==> config.mk <==
export PLATFORM = asap7
export DESIGN_NAME = l2_cache_ctrl_nway
export DESIGN_NICKNAME = d
export VERILOG_FILES = /design/src/rtl/l2_cache_pkg.sv /design/src/rtl/l2_cache_ctrl_nway_plru.sv /design/src/rtl/l2_cache_ctrl_nway.sv
export SDC_FILE = /design/constraint.sdc
export NUM_CORES = 1
export LEC_CHECK = 0
export ABC_AREA = 1
export BUFFER_PORTS_ARGS = -buffer_cell BUFx2_ASAP7_75t_R
export CAP_MARGIN = 20
export CORE_MARGIN = 2
export CORE_UTILIZATION = 45
export CORNER = BC
export DETAILED_ROUTE_END_ITERATION = 16
export MAX_ROUTING_LAYER = M5
export PLACE_DENSITY = 0.73
export SLEW_MARGIN = 30
export SYNTH_ARGS = -nofsm -noshare
export SYNTH_HDL_FRONTEND = slang
export SYNTH_SLANG_ARGS = --single-unit
==> constraint.sdc <==
# times in ps, capacitances in fF
create_clock -name clk -period 500 [get_ports clk]
set_clock_uncertainty 5 [all_clocks]
set_input_delay 100 -clock clk [delete_from_list [all_inputs] [get_ports clk]]
set_output_delay 100 -clock clk [all_outputs]
set_load 5 [all_outputs]
==> src/rtl/l2_cache_pkg.sv <==
`default_nettype none
// ============================================================================
// Module   : l2_cache_pkg
// Purpose  : Shared types and helpers for the N-way L2 cache controller:
//            controller state encoding, default geometry and a priority
//            encoder that maps a bit vector to the index of its lowest set bit.
// Revision : 1.0 - initial release
// ============================================================================
package l2_cache_pkg;

    localparam int c_nways_default = 4;
    localparam int c_way_w_default = $clog2(c_nways_default);

    // Widest way vector the index helper accepts, and its index width.
    localparam int c_max_ways = 32;
    localparam int c_idx_w    = 5;

    typedef enum logic [1:0] {
        ST_IDLE   = 2'd0,
        ST_LOOKUP = 2'd1,
        ST_EVICT  = 2'd2,
        ST_FILL   = 2'd3
    } state_t;

    // One-hot to index. With more than one bit set the lowest index wins,
    // which is what both hit-way selection and invalid-way-first need.
    function automatic logic [c_idx_w-1:0] onehot_to_idx(input logic [c_max_ways-1:0] vec);
        onehot_to_idx = '0;
        for (int i = c_max_ways - 1; i >= 0; i--) begin
            if (vec[i]) begin
                onehot_to_idx = c_idx_w'(i);
            end
        end
    endfunction

endpackage
`default_nettype wire

==> src/rtl/l2_cache_ctrl_nway_plru.sv <==
`default_nettype none
// ============================================================================
// Module   : plru_tree
// Purpose  : Combinational tree pseudo-LRU helper for one cache set.
//            Node i of the heap-ordered tree has children 2i+1 and 2i+2;
//            a node bit of 0 points to the lower half of ways, 1 to the upper.
// Ports    : bits_in    - current tree of the set
//            access_way - way being touched
//            victim_way - way the tree currently points at
//            bits_out   - tree updated so every node on the path of
//                         access_way points away from it
// Revision : 1.0 - initial release
// ============================================================================
module plru_tree #(
    parameter int NWAYS = 4,
    parameter int WAY_W = $clog2(NWAYS)
) (
    input  logic [NWAYS-2:0] bits_in,
    input  logic [WAY_W-1:0] access_way,
    output logic [WAY_W-1:0] victim_way,
    output logic [NWAYS-2:0] bits_out
);

    // Walk from the root; the partial way number built so far is also the
    // offset of the next node within its level.
    always_comb begin
        victim_way = '0;
        for (int l = 0; l < WAY_W; l++) begin
            victim_way = (victim_way << 1)
                       | WAY_W'(bits_in[WAY_W'((1 << l) - 1) + victim_way]);
        end
    end

    // One node per generated instance; a node is on the access path when the
    // upper l bits of access_way equal its position within level l.
    for (genvar l = 0; l < WAY_W; l++) begin : g_lvl
        for (genvar p = 0; p < (1 << l); p++) begin : g_node
            localparam int c_node = (1 << l) - 1 + p;
            logic w_on_path;
            if (l == 0) begin : g_root
                assign w_on_path = 1'b1;
            end else begin : g_inner
                assign w_on_path = ((access_way >> (WAY_W - l)) == WAY_W'(p));
            end
            assign bits_out[c_node] = w_on_path ? ~access_way[WAY_W-1-l] : bits_in[c_node];
        end
    end

endmodule
`default_nettype wire

==> src/rtl/l2_cache_ctrl_nway.sv <==
`default_nettype none
// ============================================================================
// Module   : l2_cache_ctrl_nway
// Purpose  : Control FSM for an NWAYS-way write-back, write-allocate L2 cache
//            with tree PLRU replacement, invalid-way-first victim choice,
//            saturating hit/miss counters and a sticky multi-hit error flag.
// Ports    : clk, rst (sync, active-high)
//            cpu_read/cpu_write/cpu_resp        - L1 miss path handshake
//            hit_vec/valid_vec/dirty_vec        - state of the indexed set
//            plru_bits_in/plru_bits_out/ld_plru - PLRU tree read/update
//            pmem_read/pmem_write/pmem_resp     - memory handshake
//            wb_addr_sel, access_way            - address / data mux selects
//            data_cpu_we, data_fill_we, ld_tag, ld_valid, ld_dirty,
//            valid_in, dirty_in                 - array writes
//            hit_cnt, miss_cnt, multi_hit_err, busy - status
// Revision : 1.0 - initial release
// ============================================================================
module l2_cache_ctrl_nway
    import l2_cache_pkg::*;
#(
    parameter int NWAYS  = c_nways_default,
    parameter int WAY_W  = $clog2(NWAYS),
    parameter int PERF_W = 32
) (
    input  logic              clk,
    input  logic              rst,
    input  logic              cpu_read,
    input  logic              cpu_write,
    input  logic [NWAYS-1:0]  hit_vec,
    input  logic [NWAYS-1:0]  valid_vec,
    input  logic [NWAYS-1:0]  dirty_vec,
    input  logic [NWAYS-2:0]  plru_bits_in,
    input  logic              pmem_resp,
    output logic              cpu_resp,
    output logic              pmem_read,
    output logic              pmem_write,
    output logic              wb_addr_sel,
    output logic [WAY_W-1:0]  access_way,
    output logic [NWAYS-1:0]  data_cpu_we,
    output logic [NWAYS-1:0]  data_fill_we,
    output logic [NWAYS-1:0]  ld_tag,
    output logic [NWAYS-1:0]  ld_valid,
    output logic [NWAYS-1:0]  ld_dirty,
    output logic              valid_in,
    output logic              dirty_in,
    output logic              ld_plru,
    output logic [NWAYS-2:0]  plru_bits_out,
    output logic [PERF_W-1:0] hit_cnt,
    output logic [PERF_W-1:0] miss_cnt,
    output logic              multi_hit_err,
    output logic              busy
);

    state_t            r_state, w_state_nxt;
    logic [WAY_W-1:0]  r_victim;
    logic              r_refill;
    logic              r_multi_hit;
    logic [PERF_W-1:0] r_hit_cnt, r_miss_cnt;

    logic              w_req, w_hit, w_multi, w_any_invalid;
    logic [WAY_W-1:0]  w_hit_way, w_plru_victim, w_victim;
    logic [NWAYS-1:0]  w_hit_oh, w_victim_oh;
    logic [NWAYS-2:0]  w_plru_upd;

    assign w_req         = cpu_read | cpu_write;
    assign w_hit         = |hit_vec;
    // More than one bit set: clearing the lowest set bit leaves something.
    assign w_multi       = |(hit_vec & (hit_vec - NWAYS'(1)));
    assign w_any_invalid = ~&valid_vec;
    assign w_hit_way     = WAY_W'(onehot_to_idx(c_max_ways'(hit_vec)));
    assign w_victim      = w_any_invalid ? WAY_W'(onehot_to_idx(c_max_ways'(~valid_vec)))
                                         : w_plru_victim;
    assign w_hit_oh      = NWAYS'(1) << w_hit_way;
    assign w_victim_oh   = NWAYS'(1) << r_victim;

    plru_tree #(
        .NWAYS (NWAYS),
        .WAY_W (WAY_W)
    ) u_plru (
        .bits_in    (plru_bits_in),
        .access_way (w_hit_way),
        .victim_way (w_plru_victim),
        .bits_out   (w_plru_upd)
    );

    always_ff @(posedge clk) begin
        if (rst) begin
            r_state     <= ST_IDLE;
            r_victim    <= '0;
            r_refill    <= 1'b0;
            r_multi_hit <= 1'b0;
            r_hit_cnt   <= '0;
            r_miss_cnt  <= '0;
        end else begin
            r_state <= w_state_nxt;
            if (r_state == ST_LOOKUP) begin
                // LOOKUP always exits after one cycle, ending any refill.
                r_refill <= 1'b0;
                if (w_multi) begin
                    r_multi_hit <= 1'b1;
                end
                if (w_req && w_hit) begin
                    // The re-lookup after a fill is not a genuine hit.
                    if (!r_refill && (r_hit_cnt != '1)) begin
                        r_hit_cnt <= r_hit_cnt + PERF_W'(1);
                    end
                end else if (w_req) begin
                    r_victim <= w_victim;
                    if (r_miss_cnt != '1) begin
                        r_miss_cnt <= r_miss_cnt + PERF_W'(1);
                    end
                end
            end
            if ((r_state == ST_FILL) && pmem_resp) begin
                r_refill <= 1'b1;
            end
        end
    end

    // Outputs are forced low while rst is high so an abandoned EVICT/FILL
    // cannot issue an array load in the reset cycle.
    always_comb begin
        w_state_nxt   = r_state;
        cpu_resp      = 1'b0;
        pmem_read     = 1'b0;
        pmem_write    = 1'b0;
        wb_addr_sel   = 1'b0;
        access_way    = '0;
        data_cpu_we   = '0;
        data_fill_we  = '0;
        ld_tag        = '0;
        ld_valid      = '0;
        ld_dirty      = '0;
        valid_in      = 1'b0;
        dirty_in      = 1'b0;
        ld_plru       = 1'b0;
        plru_bits_out = '0;
        busy          = 1'b0;
        if (!rst) begin
            busy       = (r_state != ST_IDLE);
            access_way = r_victim;
            unique case (r_state)
                ST_IDLE: begin
                    if (w_req) begin
                        w_state_nxt = ST_LOOKUP;
                    end
                end
                ST_LOOKUP: begin
                    access_way = w_hit_way;
                    if (!w_req) begin
                        w_state_nxt = ST_IDLE;
                    end else if (w_hit) begin
                        cpu_resp      = 1'b1;
                        ld_plru       = 1'b1;
                        plru_bits_out = w_plru_upd;
                        if (cpu_write) begin
                            data_cpu_we = w_hit_oh;
                            ld_dirty    = w_hit_oh;
                            dirty_in    = 1'b1;
                        end
                        w_state_nxt = ST_IDLE;
                    end else if (valid_vec[w_victim] && dirty_vec[w_victim]) begin
                        w_state_nxt = ST_EVICT;
                    end else begin
                        w_state_nxt = ST_FILL;
                    end
                end
                ST_EVICT: begin
                    pmem_write  = 1'b1;
                    wb_addr_sel = 1'b1;
                    if (pmem_resp) begin
                        ld_dirty    = w_victim_oh;
                        w_state_nxt = ST_FILL;
                    end
                end
                ST_FILL: begin
                    pmem_read = 1'b1;
                    if (pmem_resp) begin
                        data_fill_we = w_victim_oh;
                        ld_tag       = w_victim_oh;
                        ld_valid     = w_victim_oh;
                        ld_dirty     = w_victim_oh;
                        valid_in     = 1'b1;
                        w_state_nxt  = ST_LOOKUP;
                    end
                end
                default: begin
                    w_state_nxt = ST_IDLE;
                end
            endcase
        end
    end

    assign hit_cnt       = r_hit_cnt;
    assign miss_cnt      = r_miss_cnt;
    assign multi_hit_err = r_multi_hit;

endmodule
`default_nettype wire

==> flow_metrics.env, run 1 <==
export IMPL_outcome="finished clean"
export IMPL_root_buffer="BUFx4"
export IMPL_ys_seq_area_frac=0.3007
export IMPL_ys_flop_type="DFFHQNx1"
export IMPL_final_max_slew_viol_count=0
export IMPL_critPathMaxFanout=21
export IMPL_synthToLayoutAreaGrowth_pct=16.93
export IMPL_fin_crit_ps=393.0
export IMPL_vias=5121
export IMPL_internal_power_uw=312.0
export IMPL_synth_cells=607
export IMPL_coreArea_um2=145.0
export IMPL_fin_crit_sh=0.7860
export IMPL_wirelength_m2_um=597
export IMPL_final_cells=806
export IMPL_max_freq_mhz=2545
export IMPL_syn_cell_area_um2=67.88
export IMPL_crit_required_ps=395
export IMPL_cts_setup_buffers=0
export IMPL_numCtsBuffers=9
export IMPL_syn_area_per_cell_um2=0.1118
export IMPL_routedWlPerCell_um=1.821
export IMPL_yosys_warnings=1
export IMPL_nFillCells=788
export IMPL_fp_dieW_um=16.28
export IMPL_wl_um=1468
export IMPL_dp_hpwl_um=1196
export IMPL_fp_dieH_um=16.28
export IMPL_p_sw_uw=112.6
export IMPL_drtIter0Drc=77
export IMPL_min_delay_start="miss_cnt[21]"
export IMPL_grt_pass1_vias=4920
export IMPL_dpl_cell_count=791
export IMPL_ff_latch_area_um2=20.41
export IMPL_dpl_cell_area_um2=77.61
export IMPL_layout_drive_gt1_share=0.3064
export IMPL_setup_ws_ps=107.0
export IMPL_p_clk_frac=0.373
export IMPL_overflow=0
export IMPL_leakage_nw=49.03
export IMPL_initial_utilization=0.4682
export IMPL_cts_max_level=3
export IMPL_cts_resized=0
export IMPL_p_sw_frac=0.2652
export IMPL_drc=0
export IMPL_rrSetupSlack_ps=196
export IMPL_seqPwrFrac=0.504
export IMPL_dr_wl_m3_um=688
export IMPL_final_net_count=734
export IMPL_worstSetupStartpoint="rst"
export IMPL_layout_commonest_cell="BUFx2"
export IMPL_startpoint_type="input pin"
export IMPL_design_area_um2=79.37
export IMPL_hold_viol=0
export IMPL_drtAntennaViolNets=0
export IMPL_synth_cell_types=34
export IMPL_arrival_ps=288
export IMPL_cts_hold_buf=0
export IMPL_cp_end_kind="output pin"
export IMPL_ir_drop_v=0.001366
export IMPL_worst_pin_slew_ps=104.9
export IMPL_io_pins=118
export IMPL_finalWeightedCongestion=0.6414
export IMPL_track_usage=0.08702
export IMPL_place_ws_ps=108.4
export IMPL_wl_m4_um=132
export IMPL_slew_headroom=0.6723
export IMPL_holdPathStages=1
export IMPL_clock_path_buffers=2
export IMPL_finalSetupTns_ps=0
export IMPL_timing_rr_start="hit_cnt[0]"
export IMPL_first_pass_iters=4
export IMPL_critical_path_class="input pin to output pin"
export IMPL_multi_input_area_um2=40.43
export IMPL_setup_violations=0
export IMPL_dieArea_um2=265.1
export IMPL_clkSlewWorstSetupHoldPaths_ps=16
export IMPL_hp_class="flop to flop"
export IMPL_clock_sinks=70
export IMPL_grt_first_pass_wirelength_um=2327
export IMPL_power_density_mw_per_mm2=5350
export IMPL_cap_violations=0
export IMPL_grt_max_degree=33
export IMPL_vias_per_cell=6.354
export IMPL_synth_nets=627
export IMPL_synth_seq_cells=70
export IMPL_r2r_end="hit_cnt[23]"
export IMPL_io_buffers=117
export IMPL_diodes=0
export IMPL_reg2regPathDepth=9
export IMPL_rsz0062_at_grt="no"
export IMPL_final_cell_mix="BUFx2, INVx1, NOR2x1"
export IMPL_clk_latency_ps=48
export IMPL_async_flop_share=0
export IMPL_cts_tree="built"
export IMPL_whs_endpoint="miss_cnt[21]"
export IMPL_pwr_share_comb=0.123
export IMPL_num_rows=44
export IMPL_p_total_uw=424.7
-- power groups by stage --
| stage | logic [mW] | registers, mW | clock network [mW] |
|---|---|---|---|
| 2_1_floorplan | 0.0418 | 0.222 | 0 |
| 6_report | 0.0520 | 0.214 | 0.159 |
| 3_5_place_dp | 0.0521 | 0.222 | 0 |
| 4_1_cts | 0.0523 | 0.214 | 0.161 |
| 5_1_grt | 0.0545 | 0.214 | 0.167 |
| 3_3_place_gp | 0.0513 | 0.222 | 0 |
-- through the flow --
stage | util | hold slack [ps]
2_1_floorplan | - | 30.16
3_3_place_gp | 0.5329 | 30.96
3_5_place_dp | 0.5353 | 31.33
4_1_cts | 0.5475 | 31.52
5_1_grt | 0.5475 | 33.05
6_report | 0.5475 | 31.40
-- final cells by class --
type / count / share of cell area
clock inverters: 2 / 0.001837
multi-input cells: 402 / 0.5094
clock buffers: 13 / 0.02039
flip-flops and latches: 70 / 0.2572
inverters: 108 / 0.06190
repair buffers: 123 / 0.1170
well taps: 88 / 0.03233
-- sequential cells by signal (all words and copies together), names as in the netlist --
register / count
hit_cnt: 32
miss_cnt: 32
multi_hit_err: 1
r_state: 2
r_victim: 2
r_refill: 1
-- metal layers --
layer | part of all wire | vias up | global-route usage
M1 | - | 2126 | -
M3 | 0.47 | 224 | 0.1305
M4 | 0.090 | 58 | 0.02925
M6 | 0 | 0 | -
M5 | 0.034 | 0 | 0.02160
M2 | 0.41 | 2713 | 0.1442
M7 | 0 | - | -
-- synth_stat cells, types with 3 or more instances --
library cell	n	area (µm²)
INVx1	98	4.287
NOR2x1	85	7.436
DFFHQNx1	70	20.41
NAND2x1	63	5.511
AOI21x1	56	6.532
AND3x1	50	4.374
AND2x2	34	2.974
AO21x1	30	2.624
BUFx2	20	1.458
OAI21x1	19	2.216
XOR2x2	12	1.925
OA21x2	9	0.9185
INVx2	8	0.4666
BUFx3	6	0.5249
NAND3x1	6	0.9623
NAND2x2	5	0.7290
AO32x1	4	0.4666
NOR3x1	4	0.6415
AND4x1	3	0.3062
AOI211x1	3	0.5249
OA211x2	3	0.3499
OR2x2	3	0.2624
OR4x1	3	0.3062
-- worst max-delay path by stage --
stage / to / slack [ps] / cells after the start
finish: plru_bits_out[1] / 107 / 5
global route: plru_bits_out[2] / 100 / 5
CTS: plru_bits_out[1] / 108 / 5
detailed placement: plru_bits_out[1] / 108 / 5
global placement: plru_bits_out[2] / 112 / 5
floorplan: ld_tag[1] / 168 / 5
-- critical path: stages --
cell     delay, ps
BUFx2           40
INVx1           61
AND3x1          30
OA211x2         28
BUFx2           20
-- cell families after synthesis --
family,synth area share
compound gates,0.2081
flops,0.3007
buf+inv,0.1037
simple gates,0.3591
xor+xnor,0.02835
(Power assumes the default switching activity.)
==> inputs of run 2 (changes only) <==
==> constraint.sdc (replaced) <==
# times in ps, capacitances in fF
create_clock -name clk -period 403 [get_ports clk]
set_clock_uncertainty 5 [all_clocks]
set_input_delay 80.6 -clock clk [delete_from_list [all_inputs] [get_ports clk]]
set_output_delay 80.6 -clock clk [all_outputs]
set_load 5 [all_outputs]
==> run 2 against run 1 <==
Cell area rose by 0.62%. Hold slack improved by 0.34 ps. Final cell count did not move. Routed wire length rose by 0.89%.
==> flow_metrics.env, run 2 (synthesized netlist as in run 1, its figures left out) <==
export IMPL_final_core_util=0.5509
export IMPL_diodes=0
export IMPL_design_area_um2=79.87
export IMPL_overflow=0
export IMPL_startpoint_type="flop"
export IMPL_grt_max_degree=42
export IMPL_cts_resized=0
export IMPL_finalWeightedCongestion=0.6489
export IMPL_slew_headroom=0.6507
export IMPL_final_net_count=733
export IMPL_slowest_stage="DFFHQNx1"
export IMPL_cp_top_family="simple AND/OR/NAND/NOR gates"
export IMPL_cts_max_level=3
export IMPL_final_cell_mix="BUFx2, INVx1, NOR2x1"
export IMPL_initial_utilization=0.4682
export IMPL_hp_class="flop to flop"
export IMPL_num_rows=44
export IMPL_critical_path_class="flop to output pin"
export IMPL_nFillCells=787
export IMPL_leakage_nw=49.48
export IMPL_dp_hpwl_um=1189
export IMPL_fin_crit_ps=311.8
export IMPL_cts_hold_buf=0
export IMPL_critPathMaxFanout=5
export IMPL_top_usage_layer="M2"
export IMPL_fin_crit_sh=0.7737
export IMPL_ir_drop_v=0.003033
export IMPL_drtIter0Drc=93
export IMPL_layout_drive_gt1_share=0.3064
export IMPL_wl_um=1481
export IMPL_power_density_mw_per_mm2=7415
export IMPL_max_freq_mhz=3207
export IMPL_dieArea_um2=265.1
export IMPL_routedWlPerCell_um=1.837
export IMPL_setup_violations=0
export IMPL_io_pins=118
export IMPL_drc=0
export IMPL_clkSlewWorstSetupHoldPaths_ps=17
export IMPL_finalSetupTns_ps=0
export IMPL_cp_end_kind="output pin"
export IMPL_grt_first_pass_wirelength_um=2384
export IMPL_max_stage_delay_ps=52
export IMPL_track_usage=0.08840
export IMPL_drtAntennaViolNets=0
export IMPL_crit_buf_inv=2
export IMPL_grt_util_m2=0.1542
export IMPL_clk_latency_ps=47
export IMPL_globalRoutem4Util=0.02598
export IMPL_cts_setup_buffers=0
export IMPL_arrival_ps=226
export IMPL_hold_viol=0
export IMPL_io_buffers=117
export IMPL_whs_ps=31.74
export IMPL_root_buffer="BUFx4"
export IMPL_crit_path_cell_trace="NAND2x1, OR2x2, INVx1, AND3x1, OA211x2, BUFx2"
export IMPL_outcome="finished clean"
export IMPL_numCtsBuffers=9
export IMPL_multi_input_area_um2=40.43
export IMPL_clock_path_buffers=2
export IMPL_crit_required_ps=317
export IMPL_vias=5153
export IMPL_worst_pin_slew_ps=111.8
export IMPL_final_max_slew_viol_count=0
export IMPL_grt_pass1_vias=4907
export IMPL_layout_commonest_cell="BUFx2"
export IMPL_ff_latch_area_um2=20.41
export IMPL_cap_violations=0
export IMPL_first_pass_iters=3
export IMPL_coreArea_um2=145.0
export IMPL_cts_tree="built"
export IMPL_dpl_cell_area_um2=77.35
export IMPL_vias_per_cell=6.393
export IMPL_synthToLayoutAreaGrowth_pct=17.66
export IMPL_p_total_uw=592.2
export IMPL_fp_dieH_um=16.28
export IMPL_clock_sinks=70
export IMPL_rsz0062_at_grt="no"
export IMPL_grtUsagem3=0.1220
export IMPL_fp_dieW_um=16.28
## run 2: metrics by stage
stage	std cells	setup slack [ps]
floorplan	607	109.7
global placement	790	86.15
detailed placement	790	82.37
CTS	806	88.95
global route	806	81.02
finish	806	91.18
## run 2: final cells by class
class                      instances  area share
clock buffer                      14     0.02976
timing repair buffer             122      0.1130
multi-input combinational        402      0.5062
tap                               88     0.03213
sequential                        70      0.2556
inverter                         108     0.06152
clock inverter                     2    0.001825
## run 2: final timing paths
path / startpoint / to / slack, ps / cells after the start
worst max-delay path: r_state[1] / plru_bits_out[1] / 91 / 6
worst min-delay path: miss_cnt[31] / miss_cnt[31] / 32 / 1
worst max register to register: hit_cnt[0] / hit_cnt[0] / 117 / 9
worst min register to register: miss_cnt[31] / miss_cnt[31] / 32 / 1
## run 2: routing by layer
layer  routed length (µm)  vias up
M7                      0        -
M6                      0        0
M5                     81        0
M4                    136       58
M3                    647      230
M2                    615     2740
M1                      -     2125
## run 2: power breakdown
group          switching, mW  internal [mW]  leakage [nW]
registers            0.00204          0.263          11.5
clock network          0.102          0.161          2.24
logic                 0.0419         0.0225          35.7
total                  0.145          0.447          49.5
